==> config.mk <==
export PLATFORM = asap7
export DESIGN_NAME = mem_bus_arbiter
export DESIGN_NICKNAME = d
export VERILOG_FILES = /design/src/rtl/mem_bus_arbiter.sv
export SDC_FILE = /design/constraint.sdc
export NUM_CORES = 1
export LEC_CHECK = 0
export BUFFER_PORTS_ARGS = -buffer_cell BUFx2_ASAP7_75t_R
export CORE_ASPECT_RATIO = 1.75
export CORE_MARGIN = 1
export CORE_UTILIZATION = 40
export CORNER = BC
export CTS_BUF_LIST = BUFx8_ASAP7_75t_R
export DETAILED_ROUTE_END_ITERATION = 7
export GPL_TIMING_DRIVEN = 0
export MAX_ROUTING_LAYER = M5
export PLACE_DENSITY = 0.69
export SLEW_MARGIN = 20
export SYNTH_ARGS = -nofsm -noshare
export SYNTH_HDL_FRONTEND = slang
export SYNTH_SLANG_ARGS = --single-unit
==> constraint.sdc <==
# times in ps, capacitances in fF
create_clock -name clk -period 560 [get_ports clk]
set_clock_uncertainty 10 [all_clocks]
set_input_delay 28 -clock clk [delete_from_list [all_inputs] [get_ports clk]]
set_output_delay 28 -clock clk [all_outputs]
set_load 0.5 [all_outputs]
==> src/rtl/mem_bus_arbiter.sv <==
`default_nettype none
// ============================================================================
// Module      : mem_bus_arbiter
// Description : Shares one external memory bus between two requesters,
//               port 0 (instruction fetch) and port 1 (data memory).
//               One transaction is outstanding at a time. Simultaneous
//               requests are resolved round-robin, and a transaction that
//               sees no bus response within TIMEOUT_CYCLES is aborted with
//               an error pulse.
//
// Ports       : clk, reset          - clock and synchronous active-high reset
//               pN_addr/_write_val  - port N request address / write data
//               pN_read_en/_write_en- port N level requests (write wins)
//               pN_read_val         - port N read data, held between reads
//               pN_done / pN_error  - 1-cycle completion / timeout pulses
//               mem_addr/_write_val - bus address / write data
//               mem_read_en/_write_en - bus strobes (level)
//               mem_read_val        - bus read data, valid with mem_response
//               mem_response        - bus completion (level)
//               busy                - high whenever the FSM is not IDLE
//
// Revision    : 1.0 - initial release
// ============================================================================
module mem_bus_arbiter #(
    parameter int ADDR_WIDTH     = 32,
    parameter int DATA_WIDTH     = 32,
    parameter int TIMEOUT_CYCLES = 1024
) (
    input  logic                  clk,
    input  logic                  reset,

    input  logic [ADDR_WIDTH-1:0] p0_addr,
    input  logic                  p0_read_en,
    input  logic                  p0_write_en,
    input  logic [DATA_WIDTH-1:0] p0_write_val,
    output logic [DATA_WIDTH-1:0] p0_read_val,
    output logic                  p0_done,
    output logic                  p0_error,

    input  logic [ADDR_WIDTH-1:0] p1_addr,
    input  logic                  p1_read_en,
    input  logic                  p1_write_en,
    input  logic [DATA_WIDTH-1:0] p1_write_val,
    output logic [DATA_WIDTH-1:0] p1_read_val,
    output logic                  p1_done,
    output logic                  p1_error,

    output logic [ADDR_WIDTH-1:0] mem_addr,
    output logic                  mem_read_en,
    output logic                  mem_write_en,
    output logic [DATA_WIDTH-1:0] mem_write_val,
    input  logic [DATA_WIDTH-1:0] mem_read_val,
    input  logic                  mem_response,

    output logic                  busy
);

    // ------------------------------------------------------------------
    // Constants
    // ------------------------------------------------------------------
    localparam logic [1:0] c_IDLE = 2'd0;
    localparam logic [1:0] c_BUSY = 2'd1;
    localparam logic [1:0] c_DONE = 2'd2;

    // The counter only ever needs to reach TIMEOUT_CYCLES-1.
    localparam int            c_CW       = (TIMEOUT_CYCLES > 1) ? $clog2(TIMEOUT_CYCLES) : 1;
    localparam logic [c_CW-1:0] c_CNT_LAST = c_CW'(TIMEOUT_CYCLES - 1);
    localparam bit            c_TO_EN    = (TIMEOUT_CYCLES != 0);

    // ------------------------------------------------------------------
    // Registered state
    // ------------------------------------------------------------------
    logic [1:0]            r_state;
    logic                  r_last_grant;
    logic                  r_grant;
    logic [c_CW-1:0]       r_cnt;

    logic [ADDR_WIDTH-1:0] r_mem_addr;
    logic                  r_mem_read_en;
    logic                  r_mem_write_en;
    logic [DATA_WIDTH-1:0] r_mem_write_val;

    logic [DATA_WIDTH-1:0] r_p0_read_val;
    logic [DATA_WIDTH-1:0] r_p1_read_val;
    logic                  r_p0_done;
    logic                  r_p1_done;
    logic                  r_p0_error;
    logic                  r_p1_error;

    // ------------------------------------------------------------------
    // Arbitration decision (only consumed in IDLE)
    // ------------------------------------------------------------------
    logic w_req0;
    logic w_req1;
    logic w_grant;
    logic w_grant_wr;
    logic w_timeout;

    assign w_req0 = p0_read_en | p0_write_en;
    assign w_req1 = p1_read_en | p1_write_en;

    // On a tie the port that did not win last time is chosen; otherwise
    // whichever single port is requesting.
    assign w_grant    = (w_req0 & w_req1) ? ~r_last_grant : w_req1;

    // A port asserting both strobes performs the write.
    assign w_grant_wr = w_grant ? p1_write_en : p0_write_en;

    assign w_timeout  = c_TO_EN && (r_cnt == c_CNT_LAST);

    // ------------------------------------------------------------------
    // Control FSM and datapath registers
    // ------------------------------------------------------------------
    always_ff @(posedge clk) begin
        if (reset) begin
            r_state         <= c_IDLE;
            r_last_grant    <= 1'b1;
            r_grant         <= 1'b0;
            r_cnt           <= '0;
            r_mem_addr      <= '0;
            r_mem_read_en   <= 1'b0;
            r_mem_write_en  <= 1'b0;
            r_mem_write_val <= '0;
            r_p0_read_val   <= '0;
            r_p1_read_val   <= '0;
            r_p0_done       <= 1'b0;
            r_p1_done       <= 1'b0;
            r_p0_error      <= 1'b0;
            r_p1_error      <= 1'b0;
        end else begin
            // Completion flags are single-cycle pulses by default.
            r_p0_done  <= 1'b0;
            r_p1_done  <= 1'b0;
            r_p0_error <= 1'b0;
            r_p1_error <= 1'b0;

            case (r_state)
                c_IDLE: begin
                    // A response still high from the previous transaction
                    // must not be mistaken for completion of a new one.
                    if (!mem_response && (w_req0 || w_req1)) begin
                        r_grant         <= w_grant;
                        r_last_grant    <= w_grant;
                        r_mem_addr      <= w_grant ? p1_addr      : p0_addr;
                        r_mem_write_val <= w_grant ? p1_write_val : p0_write_val;
                        r_mem_write_en  <= w_grant_wr;
                        r_mem_read_en   <= ~w_grant_wr;
                        r_cnt           <= '0;
                        r_state         <= c_BUSY;
                    end
                end

                c_BUSY: begin
                    // Response takes priority over a coincident timeout.
                    if (mem_response) begin
                        r_mem_read_en  <= 1'b0;
                        r_mem_write_en <= 1'b0;
                        if (!r_mem_write_en) begin
                            if (r_grant) begin
                                r_p1_read_val <= mem_read_val;
                            end else begin
                                r_p0_read_val <= mem_read_val;
                            end
                        end
                        r_p0_done <= ~r_grant;
                        r_p1_done <= r_grant;
                        r_cnt     <= '0;
                        r_state   <= c_DONE;
                    end else if (w_timeout) begin
                        r_mem_read_en  <= 1'b0;
                        r_mem_write_en <= 1'b0;
                        r_p0_error     <= ~r_grant;
                        r_p1_error     <= r_grant;
                        r_cnt          <= '0;
                        r_state        <= c_DONE;
                    end else begin
                        r_cnt <= r_cnt + 1'b1;
                    end
                end

                c_DONE: begin
                    // One dead cycle lets the finished requester drop its
                    // level request before IDLE samples requests again.
                    r_cnt   <= '0;
                    r_state <= c_IDLE;
                end

                default: begin
                    r_mem_read_en  <= 1'b0;
                    r_mem_write_en <= 1'b0;
                    r_cnt          <= '0;
                    r_state        <= c_IDLE;
                end
            endcase
        end
    end

    // ------------------------------------------------------------------
    // Outputs
    // ------------------------------------------------------------------
    assign mem_addr      = r_mem_addr;
    assign mem_read_en   = r_mem_read_en;
    assign mem_write_en  = r_mem_write_en;
    assign mem_write_val = r_mem_write_val;

    assign p0_read_val   = r_p0_read_val;
    assign p1_read_val   = r_p1_read_val;
    assign p0_done       = r_p0_done;
    assign p1_done       = r_p1_done;
    assign p0_error      = r_p0_error;
    assign p1_error      = r_p1_error;

    assign busy          = (r_state != c_IDLE);

endmodule
`default_nettype wire

== Word-level counts from Yosys, hierarchy flattened ==
Index checks and enable logic that the tools add are counted.
Word-level totals
  register bits: 148
  output and inout port bits: 135
  logic and storage cells: 61
Cells by class
  $add $sub $neg: 1
  eq/ne operators: 5
  muxes and demuxes: 18
  bitwise operators: 11
  reduce and logical (&&, ||, !) cells: 12
Operators with widths (number)
  32-bit two-way mux: 2
  10-bit two-way mux: 3
  10-bit one-hot mux with 2 select lines: 1
  10-bit by 1-bit adder with 10-bit output (second input constant): 1
  10-bit equality test (second input constant): 1
  1-bit inverter: 8
  4-bit AND reduction: 2
  1-bit two-way mux: 6
  2-bit two-way mux: 3
  1-bit one-hot mux with 3 select lines: 2
  2-bit one-hot mux with 2 select lines: 1
  2-bit AND reduction: 2
  4-bit OR reduction: 1
  3-bit != test (second input constant): 1
  3-bit AND reduction: 1
  3-bit OR reduction: 1
  2-bit by 1-bit equality test with 1-bit output (second input constant): 1
  2-bit equality test (second input constant): 1
  2-bit logical NOT: 1
  2-bit != test (second input constant): 1
  1-bit OR: 2
  2-bit nonzero test: 1
  1-bit AND: 1
  1-bit logical AND: 1
  2 further kinds: 2

== Logic depth before layout (Yosys ltp) ==
Gate-level depths: netlist of run 1.
  depth in word-level cells: 7
  mapped depth: 7

== Least setup slack after synthesis of run 1 ==
OpenSTA, ideal clock, no wires.
  path type: flip-flop to flip-flop
  start: reg r_cnt[0]
  end: reg r_cnt[3]
  arrival time: 186.7 ps
  data required time: 539.9 ps
  path slack: 353.2 ps
  stages on the path, launching flop included: 6
  buffers on the path: 0
  clock period less this slack: 206.8 ps
  cell sequence: DFFHQNx1 > OR4x1 > OR4x1 > NAND2x2 > AOI21x1 > OA211x2
Between the ends
  word-level cells in the longest chain between the ends: 4
  elaborated cells between the ends (all ways): 5
  those cells by class: add/sub (1); eq/ne (1); mux (3)
Ends and longest elaborated chain
  start, declared: line 76  | logic [c_CW-1:0] r_cnt;
  start signal, assigned: line 177  | r_cnt <= r_cnt + 1'b1;
  10-bit by 1-bit adder with 10-bit output / 10-bit equality test (equally long branches): line 177, 109
  10-bit two-way mux (*): line 169  | end else if (w_timeout) begin
  10-bit two-way mux (*): line 155  | if (mem_response) begin
  10-bit one-hot mux with 2 select lines (*): line 137  | case (r_state)
Mark *: on every way between the ends. The rest lies on a longest branch, timed or not.
A chain may end at the register's enable or synchronous reset.

== Worst setup path after layout of run 1 ==
  start: reg r_cnt[0]
  end: reg r_cnt[5]
The elaborated chain is that of the path after synthesis.

==> results of run 1 <==
-- cells in the mapped netlist (2+ instances only) --
cell type | number | share of area, %
NOR2x1 | 4 | 0.35
OA21x2 | 3 | 0.31
AND4x1 | 4 | 0.41
OR4x1 | 5 | 0.52
OAI21x1 | 5 | 0.59
DFFHQNx1 | 148 | 44
NAND2x2 | 2 | 0.30
INVx1 | 140 | 6.2
OR3x1 | 70 | 6.2
NAND2x1 | 8 | 0.71
AND3x1 | 10 | 0.89
AO21x1 | 67 | 5.9
OA211x2 | 130 | 15
AND2x2 | 133 | 12
AOI21x1 | 5 | 0.59
BUFx2 | 57 | 4.2
BUFx3 | 7 | 0.62
-- cells by family (layout without fill, tap and decap cells) --
group / after synthesis / in the layout / synth area share, %
buffers and inverters: 204 / 593 / 11.05
AND/OR/NAND/NOR: 239 / 239 / 21.53
XOR/XNOR: 2 / 2 / 0.3253
AO/OA/AOI/OAI: 213 / 213 / 23.32
flip-flops: 148 / 148 / 43.77
-- stage by stage --
| step | hold slack [ps] | worst slack (ps) | power, µW |
|---|---|---|---|
| after floorplan | 18.01 | 353.2 | 608.1 |
| after global placement | 29.62 | 338.0 | 682.0 |
| after detailed placement | 29.74 | 336.0 | 683.0 |
| after CTS | 0.05768 | 340.2 | 1014 |
| after global routing | 0.006439 | 335.5 | 1038 |
| final | 2.755 | 341.8 | 1009 |
-- flip-flops by register name (all words and copies together), names as in the netlist --
| register | count |
|---|---|
| p0_error | 1 |
| r_state | 2 |
| p1_read_val | 32 |
| mem_addr | 32 |
| p0_read_val | 32 |
| mem_read_en | 1 |
| mem_write_val | 32 |
| mem_write_en | 1 |
| r_last_grant | 1 |
| p1_error | 1 |
| r_cnt | 10 |
| p0_done | 1 |
| p1_done | 1 |
| r_grant | 1 |
-- power breakdown --
| group | leakage (µW) | total (µW) | internal [µW] | switching [µW] |
|---|---|---|---|---|
| clock | 0.00372 | 332 | 161 | 170 |
| sequential | 0.0241 | 447 | 438 | 8.63 |
| combinational | 0.0622 | 231 | 134 | 97.5 |
-- final cells by class --
cell class                 instances  area, µm²  share of cell area (%)
tap                              152      4.432                   3.321
sequential                       148      43.16                   32.33
multi-input combinational        454      44.54                   33.37
inverter                         140      6.124                   4.588
clock buffer                      18      3.149                   2.359
buffer                            64      4.768                   3.572
timing repair buffer             357      26.03                   19.50
clock inverter                    14      1.283                  0.9612
-- metal layers --
layer | up-vias | part of all wire (%) | routed length, µm | GRT usage, %
M1 | 3426 | - | - | -
M2 | 4192 | 34 | 913 | 18.77
M3 | 540 | 48 | 1276 | 21.34
M4 | 140 | 11 | 302 | 5.690
M5 | 0 | 6.2 | 164 | 4.106
M6 | 0 | 0 | 0 | -
M7 | - | 0 | 0 | -
-- worst min-delay path, cell delays in order --
cell     delay (ps)
BUFx2            11
BUFx2            13
OA211x2          21
-- final timing paths --
check | slack (ps) | endpoint
worst max-delay path | 342 | r_cnt[5]$_SDFFE_PP0P_
worst min-delay path | 3 | p1_read_val[31]$_SDFFE_PP0P_
worst max register to register | 342 | r_cnt[5]$_SDFFE_PP0P_
worst min register to register | 30 | r_cnt[9]$_SDFFE_PP0P_
-- timing repair --
item	4_1_cts	5_1_grt
setup buffers	0	0
hold endpoints to repair	71	8
hold buffers	50	7
resized for setup	0	0
==> out/metrics.cfg, run 1 <==
[grt]
grt_pass1_vias = 8194
track_usage_pct = 13.29
grt_max_degree = 17
grt_pass1_wl_mm = 4.043
grt-ovfl-total = 0

[cts]
clk_pin_slew_ps = 14
cts_root_buffer = BUFx8
clock-sinks = 148
cts_tree = built
htreeDepth = 4
ctsLongestPathBuffers = 2
numCtsBuffers = 17
clk_latency_ps = 49

[critical_path]
critical_path.max_fanout = 8
crit_chain = OR4x1 -> OR4x1 -> NAND2x2 -> AOI21x1 -> OA211x2
cp_slowest_cell = DFFHQNx1
critPathLaunchType = flip-flop
end_kind = flip-flop
r2r_cells = 5
slowest_delay_ps = 50
required_ps = 596
crit_buf_inv = 0
crit_path_start = r_cnt[0]$_SDFFE_PP0P_
rr_startpoint = r_cnt[0]$_SDFFE_PP0P_
cp.depth = 5
crit_type = flip-flop to flip-flop
timing.critical_path.mode_cell = OR4x1
cp.arrival_ps = 255
crit_family = simple AND/OR/NAND/NOR gates

[sta]
period_needed_ps = 218.2
slew_violations = 0
slew_headroom_pct = 78.01
fin_crit_sh_pct = 38.96
hold_viol = 0
worstMarginPinSlew_ps = 70.37
setup_viol = 0
fin_tns_setup_ps = 0
max_freq_mhz = 4583
rsz0062_at_grt = no

[cells_and_area]
layout_commonest_cell = BUFx2
fin_util_pct = 55.00
fin_cells = 1347
antennaDiodeCount = 0
fillers = 1330
syn2layout_area_growth_pct = 35.39
final_area_um2 = 133.5
layout_common_cells = BUFx2, DFFHQNx1, INVx1
final_net_count = 1349
drive_gt1_share_pct = 60.75

[die]
die-area_um2 = 315.7
die-height_um = 22.77
die_w_um = 13.87
start_util_pct = 40.63
pin_count = 302
placement_rows = 76
core_area_um2 = 242.7

[run_status]
status = finished clean

[run]
drv_cap = 0

[placed_design]
portBuffers = 300
dpl-instance-area_um2 = 124.9
dp_hpwl_mm = 2.174
placedCellCount = 1258
routabilityCongestion = 0.6099

[synthesis]
synth_area_um2 = 98.59
synthArstFlopShare_pct = 0
synth_fp_nets = 973
ys_ff_latch = 148
ys_warn_count = 1
synth_area_per_cell_um2 = 0.1223
syn_inst = 806
ys_seq_area_share_pct = 43.77
synth_cell_types = 25
synth_ff_type = DFFHQNx1

[power_and_ir_drop]
vdd_drop_max_uv = 2305
powerDensity_nw_per_um2 = 7562
p_leak_uw = 0.09004

[min_path]
min_path_cells = 3
hold_start = mem_read_val[31]
hp-class = primary input to flip-flop

[route]
drtAntennaViolNets = 0
post-route-drc-count = 0
wire_per_inst_um = 1.973
first_pass_iters = 4
first_iter_violations = 142
vias = 8298
vias_per_cell = 6.160
wirelength_mm = 2.657

(Power assumes the default switching activity.)
==> run 2, diff against run 1 <==
Settings changed: ABC_AREA set to 1, PLACE_DENSITY 0.69 to 0.68.
Clock period 560 ps to 215 ps, I/O delays scaled along.
==> run 2 against run 1 <==
Against the previous run: utilization up 7.5 points; largest power group unchanged; critical endpoint is now p0_read_val[11]$_SDFFE_PP0P_; total power rose to 2.7 times the previous value; highest routed layer unchanged; via count up 23%.
==> out/metrics.cfg, run 2 <==
[run_status]
status = finished clean

[synthesis]
synthTopCellsByArea = DFFHQNx1, NAND2x1, AOI211x1, AOI21x1, NOR2x1
syn_inst = 891  ; +11%
synth_top_cells_by_count = NAND2x1, INVx1, DFFHQNx1, NOR2x1, AOI21x1
ys_seq_area_share_pct = 38.89  ; -4.9 points
synth_ff_type = DFFHQNx1
ys_ff_latch = 148  ; unchanged
synth_cell_types = 26  ; +4.0%
yosysTopAreaCellShare_pct = 38.89  ; -4.9 points
ys_warn_count = 1  ; unchanged
synth_area_um2 = 111.0  ; +13%
yosysTopAreaCell = DFFHQNx1
synth_area_per_cell_um2 = 0.1246  ; +1.8%
synthArstFlopShare_pct = 0  ; unchanged
yosysMostFrequentCell = NAND2x1
synth_fp_nets = 1058  ; +8.7%

[sta]
rsz0062_at_grt = yes
worstMarginPinSlew_ps = 65.51  ; -4.858 ps
period_needed_ps = 208.2  ; -10.03 ps
setup_ws_ps = 6.837  ; -335.0 ps
setup_viol = 0  ; unchanged
hold_viol = 0  ; unchanged
max_freq_mhz = 4804  ; +4.8%
slew_headroom_pct = 79.53  ; +1.5 points
fin_crit_sh_pct = 96.82  ; +58 points
slew_violations = 0  ; unchanged

[die]
die-area_um2 = 350.7  ; +11%
core_area_um2 = 274.0  ; +13%
die_w_um = 14.59  ; +5.2%
placement_rows = 81  ; +6.6%
die-height_um = 24.03  ; +5.6%
pin_count = 302  ; unchanged
start_util_pct = 40.51  ; -0.12 points

[critical_path]
crit_path_start = r_state[1]$_SDFFE_PP0P_
required_ps = 250  ; -347 ps
cp.arrival_ps = 243  ; -12 ps
critPathLaunchType = flip-flop
end_kind = flip-flop
critical_path.max_fanout = 10  ; +2
rr_startpoint = r_state[1]$_SDFFE_PP0P_
crit_type = flip-flop to flip-flop

[cts]
htreeDepth = 4  ; unchanged
clock-sinks = 148  ; unchanged
numCtsBuffers = 17  ; unchanged
clk_latency_ps = 49  ; about the same
cts_tree = built
clk_pin_slew_ps = 14  ; about the same
cts_root_buffer = BUFx8
ctsLongestPathBuffers = 2  ; unchanged

[route]
vias_per_cell = 5.699  ; -7.5%
first_pass_iters = 4  ; unchanged
wirelength_mm = 3.265  ; +23%
first_iter_violations = 58  ; -59%
post-route-drc-count = 0  ; unchanged
wire_per_inst_um = 1.830  ; -7.2%
vias = 10170  ; +23%
drtAntennaViolNets = 0  ; unchanged

[cells_and_area]
syn2layout_area_growth_pct = 54.41
fin_util_pct = 62.55  ; +7.5 points
layout_common_cells = BUFx2, NAND2x1, INVx1
layout_commonest_cell = BUFx2
drive_gt1_share_pct = 49.94  ; -11 points
final_net_count = 1777  ; +32%
fillers = 1316  ; -1.1%
antennaDiodeCount = 0  ; unchanged
final_area_um2 = 171.4  ; +28%
fin_cells = 1784  ; +32%

[min_path]
hold_start = mem_read_val[22]
hp-class = primary input to flip-flop

[grt]
grt_max_degree = 17  ; unchanged
grt_pass1_vias = 9531  ; +16%
grt_pass1_wl_mm = 4.809  ; +19%
grt-ovfl-total = 0  ; unchanged
track_usage_pct = 14.04  ; +0.75 points

[placed_design]
dpl-instance-area_um2 = 137.6  ; +10%
dp_slack_ps = 5.025  ; -331.0 ps
dp_hpwl_mm = 2.237  ; +2.9%
routabilityCongestion = 0.6389  ; +4.8%
placedCellCount = 1353  ; +7.6%
portBuffers = 300  ; unchanged

[power_and_ir_drop]
finalPower_uw = 2755  ; +170%
p_leak_uw = 0.1015  ; +13%
vdd_drop_max_uv = 6747  ; +190%
powerDensity_nw_per_um2 = 16080  ; +110%

[run]
drv_cap = 0  ; unchanged

run 2: cell type report:
cell class,count,area (µm²),area share (%)
well taps,162,4.724,2.757
multi-input cells,533,55.74,32.53
repair buffers,700,51.09,29.81
clock buffers,21,3.674,2.144
clock inverters,10,0.6853,0.3999
flip-flops and latches,148,43.17,25.19
inverters,155,6.823,3.982
plain buffers,55,5.468,3.190
run 2: cell families after synthesis:
logic type / after synthesis / synth area share, %
compound gates: 216 / 24.28
xor+xnor: 6 / 0.8671
flops: 148 / 38.89
simple gates: 311 / 25.08
buf+inv: 210 / 10.89
run 2: per-layer routing:
metal	up-vias	GRT usage (%)	wire (µm)
M1	4209	-	-
M2	5214	21.72	1129
M3	627	23.05	1656
M4	117	4.476	369
M5	0	3.105	109
M6	0	-	0
M7	-	-	0
run 2: metrics by stage:
| step | TNS, ps | hold WS, ps |
|---|---|---|
| after floorplan | 0 | 1.439 |
| after global placement | 0 | 19.15 |
| after detailed placement | 0 | 18.88 |
| after CTS | 0 | -23.72 |
| after global routing | -1.979 | 0.3103 |
| final | 0 | 1.426 |
run 2: where the power goes:
part / internal [µW] / switching [µW] / total [µW]
combinational: 372 / 365 / 738
sequential: 1130 / 25.7 / 1150
clock: 459 / 405 / 863
run 2: final timing paths:
kind	end	slack, ps	depth (start not counted)
max	p0_read_val[11]$_SDFFE_PP0P_	7	7
min	p0_read_val[22]$_SDFFE_PP0P_	1	6
max reg2reg	p0_read_val[11]$_SDFFE_PP0P_	7	7
min reg2reg	p1_read_val[25]$_SDFFE_PP0P_	30	1
run 2: worst max-delay path, cell delays in order (launching register included):
cell and delay, ps:
DFFHQNx1 46, INVx2 12, NOR2x1 16, AND3x2 22, NAND2x2 22, BUFx2 36, AOI211x1 20, BUFx2 18
run 2: what timing repair did:
action | 4_1_cts | 5_1_grt
hold buffers | 280 | 116
setup buffers | 0 | 4
endpoints found under the setup margin | 0 | 29
resized for setup | 0 | 9
endpoints found under the hold margin | 139 | 95
==> run 3, diff against run 2 <==
==> constraint.sdc (replaced) <==
# times in ps, capacitances in fF
create_clock -name clk -period 215 [get_ports clk]
set_clock_uncertainty 10 [all_clocks]
set_input_delay 53.75 -clock clk [delete_from_list [all_inputs] [get_ports clk]]
set_output_delay 53.75 -clock clk [all_outputs]
set_load 0.5 [all_outputs]
==> run 3 against run 2 <==
Against the previous run: first-iteration DRC count rose by 43%; critical endpoint is now p1_read_val[31]$_SDFFE_PP0P_; sequential share of layout area rose by 5.2 points; total power fell by 6.5%; setup slack improved by 2.5 ps; via count fell by 20%; combinational power fell by 24%; global-route usage fell by 1.3 points; critical path type unchanged; flip-flop and latch count did not move; utilization fell by 11 points.
==> out/metrics.cfg, run 3 (same netlist as run 2, synthesis figures left out) <==
[run_status]
status = finished clean

[critical_path]
critPathLaunchType = flip-flop
cp.arrival_ps = 236  ; -7 ps
crit_type = flip-flop to flip-flop
crit_family = simple AND/OR/NAND/NOR gates
crit_chain = INVx2 -> NOR2x1 -> AND3x2 -> NAND2x2 -> BUFx3 -> AOI21x1 -> OA21x2
required_ps = 245  ; -5 ps
slowest_delay_ps = 47  ; about the same
end_kind = flip-flop
critical_path.max_fanout = 10  ; unchanged
crit_buf_inv = 2  ; -1
cp_slowest_cell = DFFHQNx1

[grt]
track_usage_pct = 12.76  ; -1.3 points
grt-ovfl-total = 0  ; unchanged
grt_max_degree = 17  ; unchanged
grt_pass1_vias = 7997  ; -16%
grt_pass1_wl_mm = 4.297  ; -11%

[cells_and_area]
fin_util_pct = 51.81  ; -11 points
layout_common_cells = BUFx2, NAND2x1, INVx1
drive_gt1_share_pct = 33.47  ; -16 points
fillers = 1462  ; +11%
layout_commonest_cell = BUFx2
syn2layout_area_growth_pct = 27.90
antennaDiodeCount = 0  ; unchanged
fin_cells = 1384  ; -22%
final_net_count = 1377  ; -23%
multi_input_area_um2 = 55.74  ; unchanged
seqCellArea_um2 = 43.16  ; about the same

[route]
dr_wl_m4_um = 355  ; -3.8%
vias_per_cell = 5.905  ; +3.6%
drtAntennaViolNets = 0  ; unchanged
vias = 8173  ; -20%
first_iter_violations = 83  ; +43%
wire_per_inst_um = 2.024  ; +11%
post-route-drc-count = 0  ; unchanged
wirelength_mm = 2.801  ; -14%
m3WireLength_mm = 1.320  ; -20%
first_pass_iters = 4  ; unchanged
routedLengthm2_um = 995  ; -12%

[die]
core_area_um2 = 274.0  ; unchanged
pin_count = 302  ; unchanged
start_util_pct = 40.51  ; unchanged
die-area_um2 = 350.7  ; unchanged
die-height_um = 24.03  ; unchanged
die_w_um = 14.59  ; unchanged
placement_rows = 81  ; unchanged

[sta]
slew_headroom_pct = 79.48  ; about the same
fin_crit_sh_pct = 95.66  ; -1.2 points
hold_viol = 0  ; unchanged
max_freq_mhz = 4862  ; +1.2%
rsz0062_at_grt = no
slew_violations = 0  ; unchanged
setup_viol = 0  ; unchanged
hold_ws_ps = 10.07  ; +8.647 ps
setup_ws_ps = 9.322  ; +2.485 ps
worstMarginPinSlew_ps = 65.67  ; +0.1544 ps
period_needed_ps = 205.7  ; -2.485 ps

[cts]
cts_root_buffer = BUFx8
clk_latency_ps = 49  ; about the same
clock-sinks = 148  ; unchanged
numCtsBuffers = 17  ; unchanged
clk_pin_slew_ps = 13  ; -2 ps
cts_hold_buf = 0  ; -100%
ctsLongestPathBuffers = 2  ; unchanged
htreeDepth = 4  ; unchanged
cts_tree = built

[placed_design]
placedCellCount = 1353  ; unchanged
dp_slack_ps = -21.47  ; -26.50 ps
portBuffers = 300  ; unchanged
dp_hpwl_mm = 2.237  ; unchanged
routabilityCongestion = 0.6389  ; unchanged

[power_and_ir_drop]
powerDensity_nw_per_um2 = 18150  ; +13%
p_leak_uw = 0.08173  ; -19%
vdd_drop_max_uv = 6688  ; -0.87%
finalPower_uw = 2577  ; -6.5%

[min_path]
hp-class = primary input to flip-flop

[run]
drv_cap = 0  ; unchanged

==> run 3: metrics by stage <==
| step | area, µm² | TNS, ps |
|---|---|---|
| 4_1_cts | 141.9 | 0 |
| 6_report | 142.0 | 0 |
| 5_1_grt | 142.0 | 0 |
| 3_5_place_dp | 137.6 | -986.8 |
| 3_3_place_gp | 137.6 | -994.1 |
| 2_1_floorplan | 111.0 | 0 |
==> run 3: where the power goes <==
part / total, µW / internal, µW / switching, µW
clock: 860 / 459 / 402
sequential: 1150 / 1130 / 25.4
combinational: 563 / 248 / 315
total: 2580 / 1840 / 742
==> run 3: repair_timing <==
action                     4_1_cts  5_1_grt
gates resized for setup          0        1
setup endpoints to repair        0        2
setup buffers                    0        0
==> run 3: cell type report <==
cell class              instances  share of cell area (%)
clock buffers                  21                   2.588
plain buffers                  55                   3.718
multi-input cells             533                   39.27
clock inverters                10                  0.4827
repair buffers                300                   15.41
flip-flops and latches        148                   30.40
inverters                     155                   4.807
well taps                     162                   3.328
==> run 3: final timing paths <==
kind / from / to / slack (ps) / cells after the start
setup / recovery: r_state[1]$_SDFFE_PP0P_ / p1_read_val[31]$_SDFFE_PP0P_ / 9 / 7
hold / removal: mem_read_val[22] / p0_read_val[22]$_SDFFE_PP0P_ / 10 / 3
setup reg to reg: r_state[1]$_SDFFE_PP0P_ / p1_read_val[31]$_SDFFE_PP0P_ / 9 / 7
hold reg to reg: p1_read_val[2]$_SDFFE_PP0P_ / p1_read_val[2]$_SDFFE_PP0P_ / 30 / 1
==> run 3: layer usage <==
layer	GRT usage, %	vias up	share of wire, %
M7	-	-	0
M6	-	0	0
M5	3.494	0	4.6
M4	4.749	117	13
M3	19.77	468	47
M2	19.95	4179	36
M1	-	3409	-
==> run 3: worst register-to-register path: cells and delay by family (launching register included) <==
family | cells | stage delay, ps
DFF | 1 | 47
buffers and inverters | 2 | 45
AOI/OAI and AO/OA | 2 | 30
and+or+nand+nor | 3 | 66
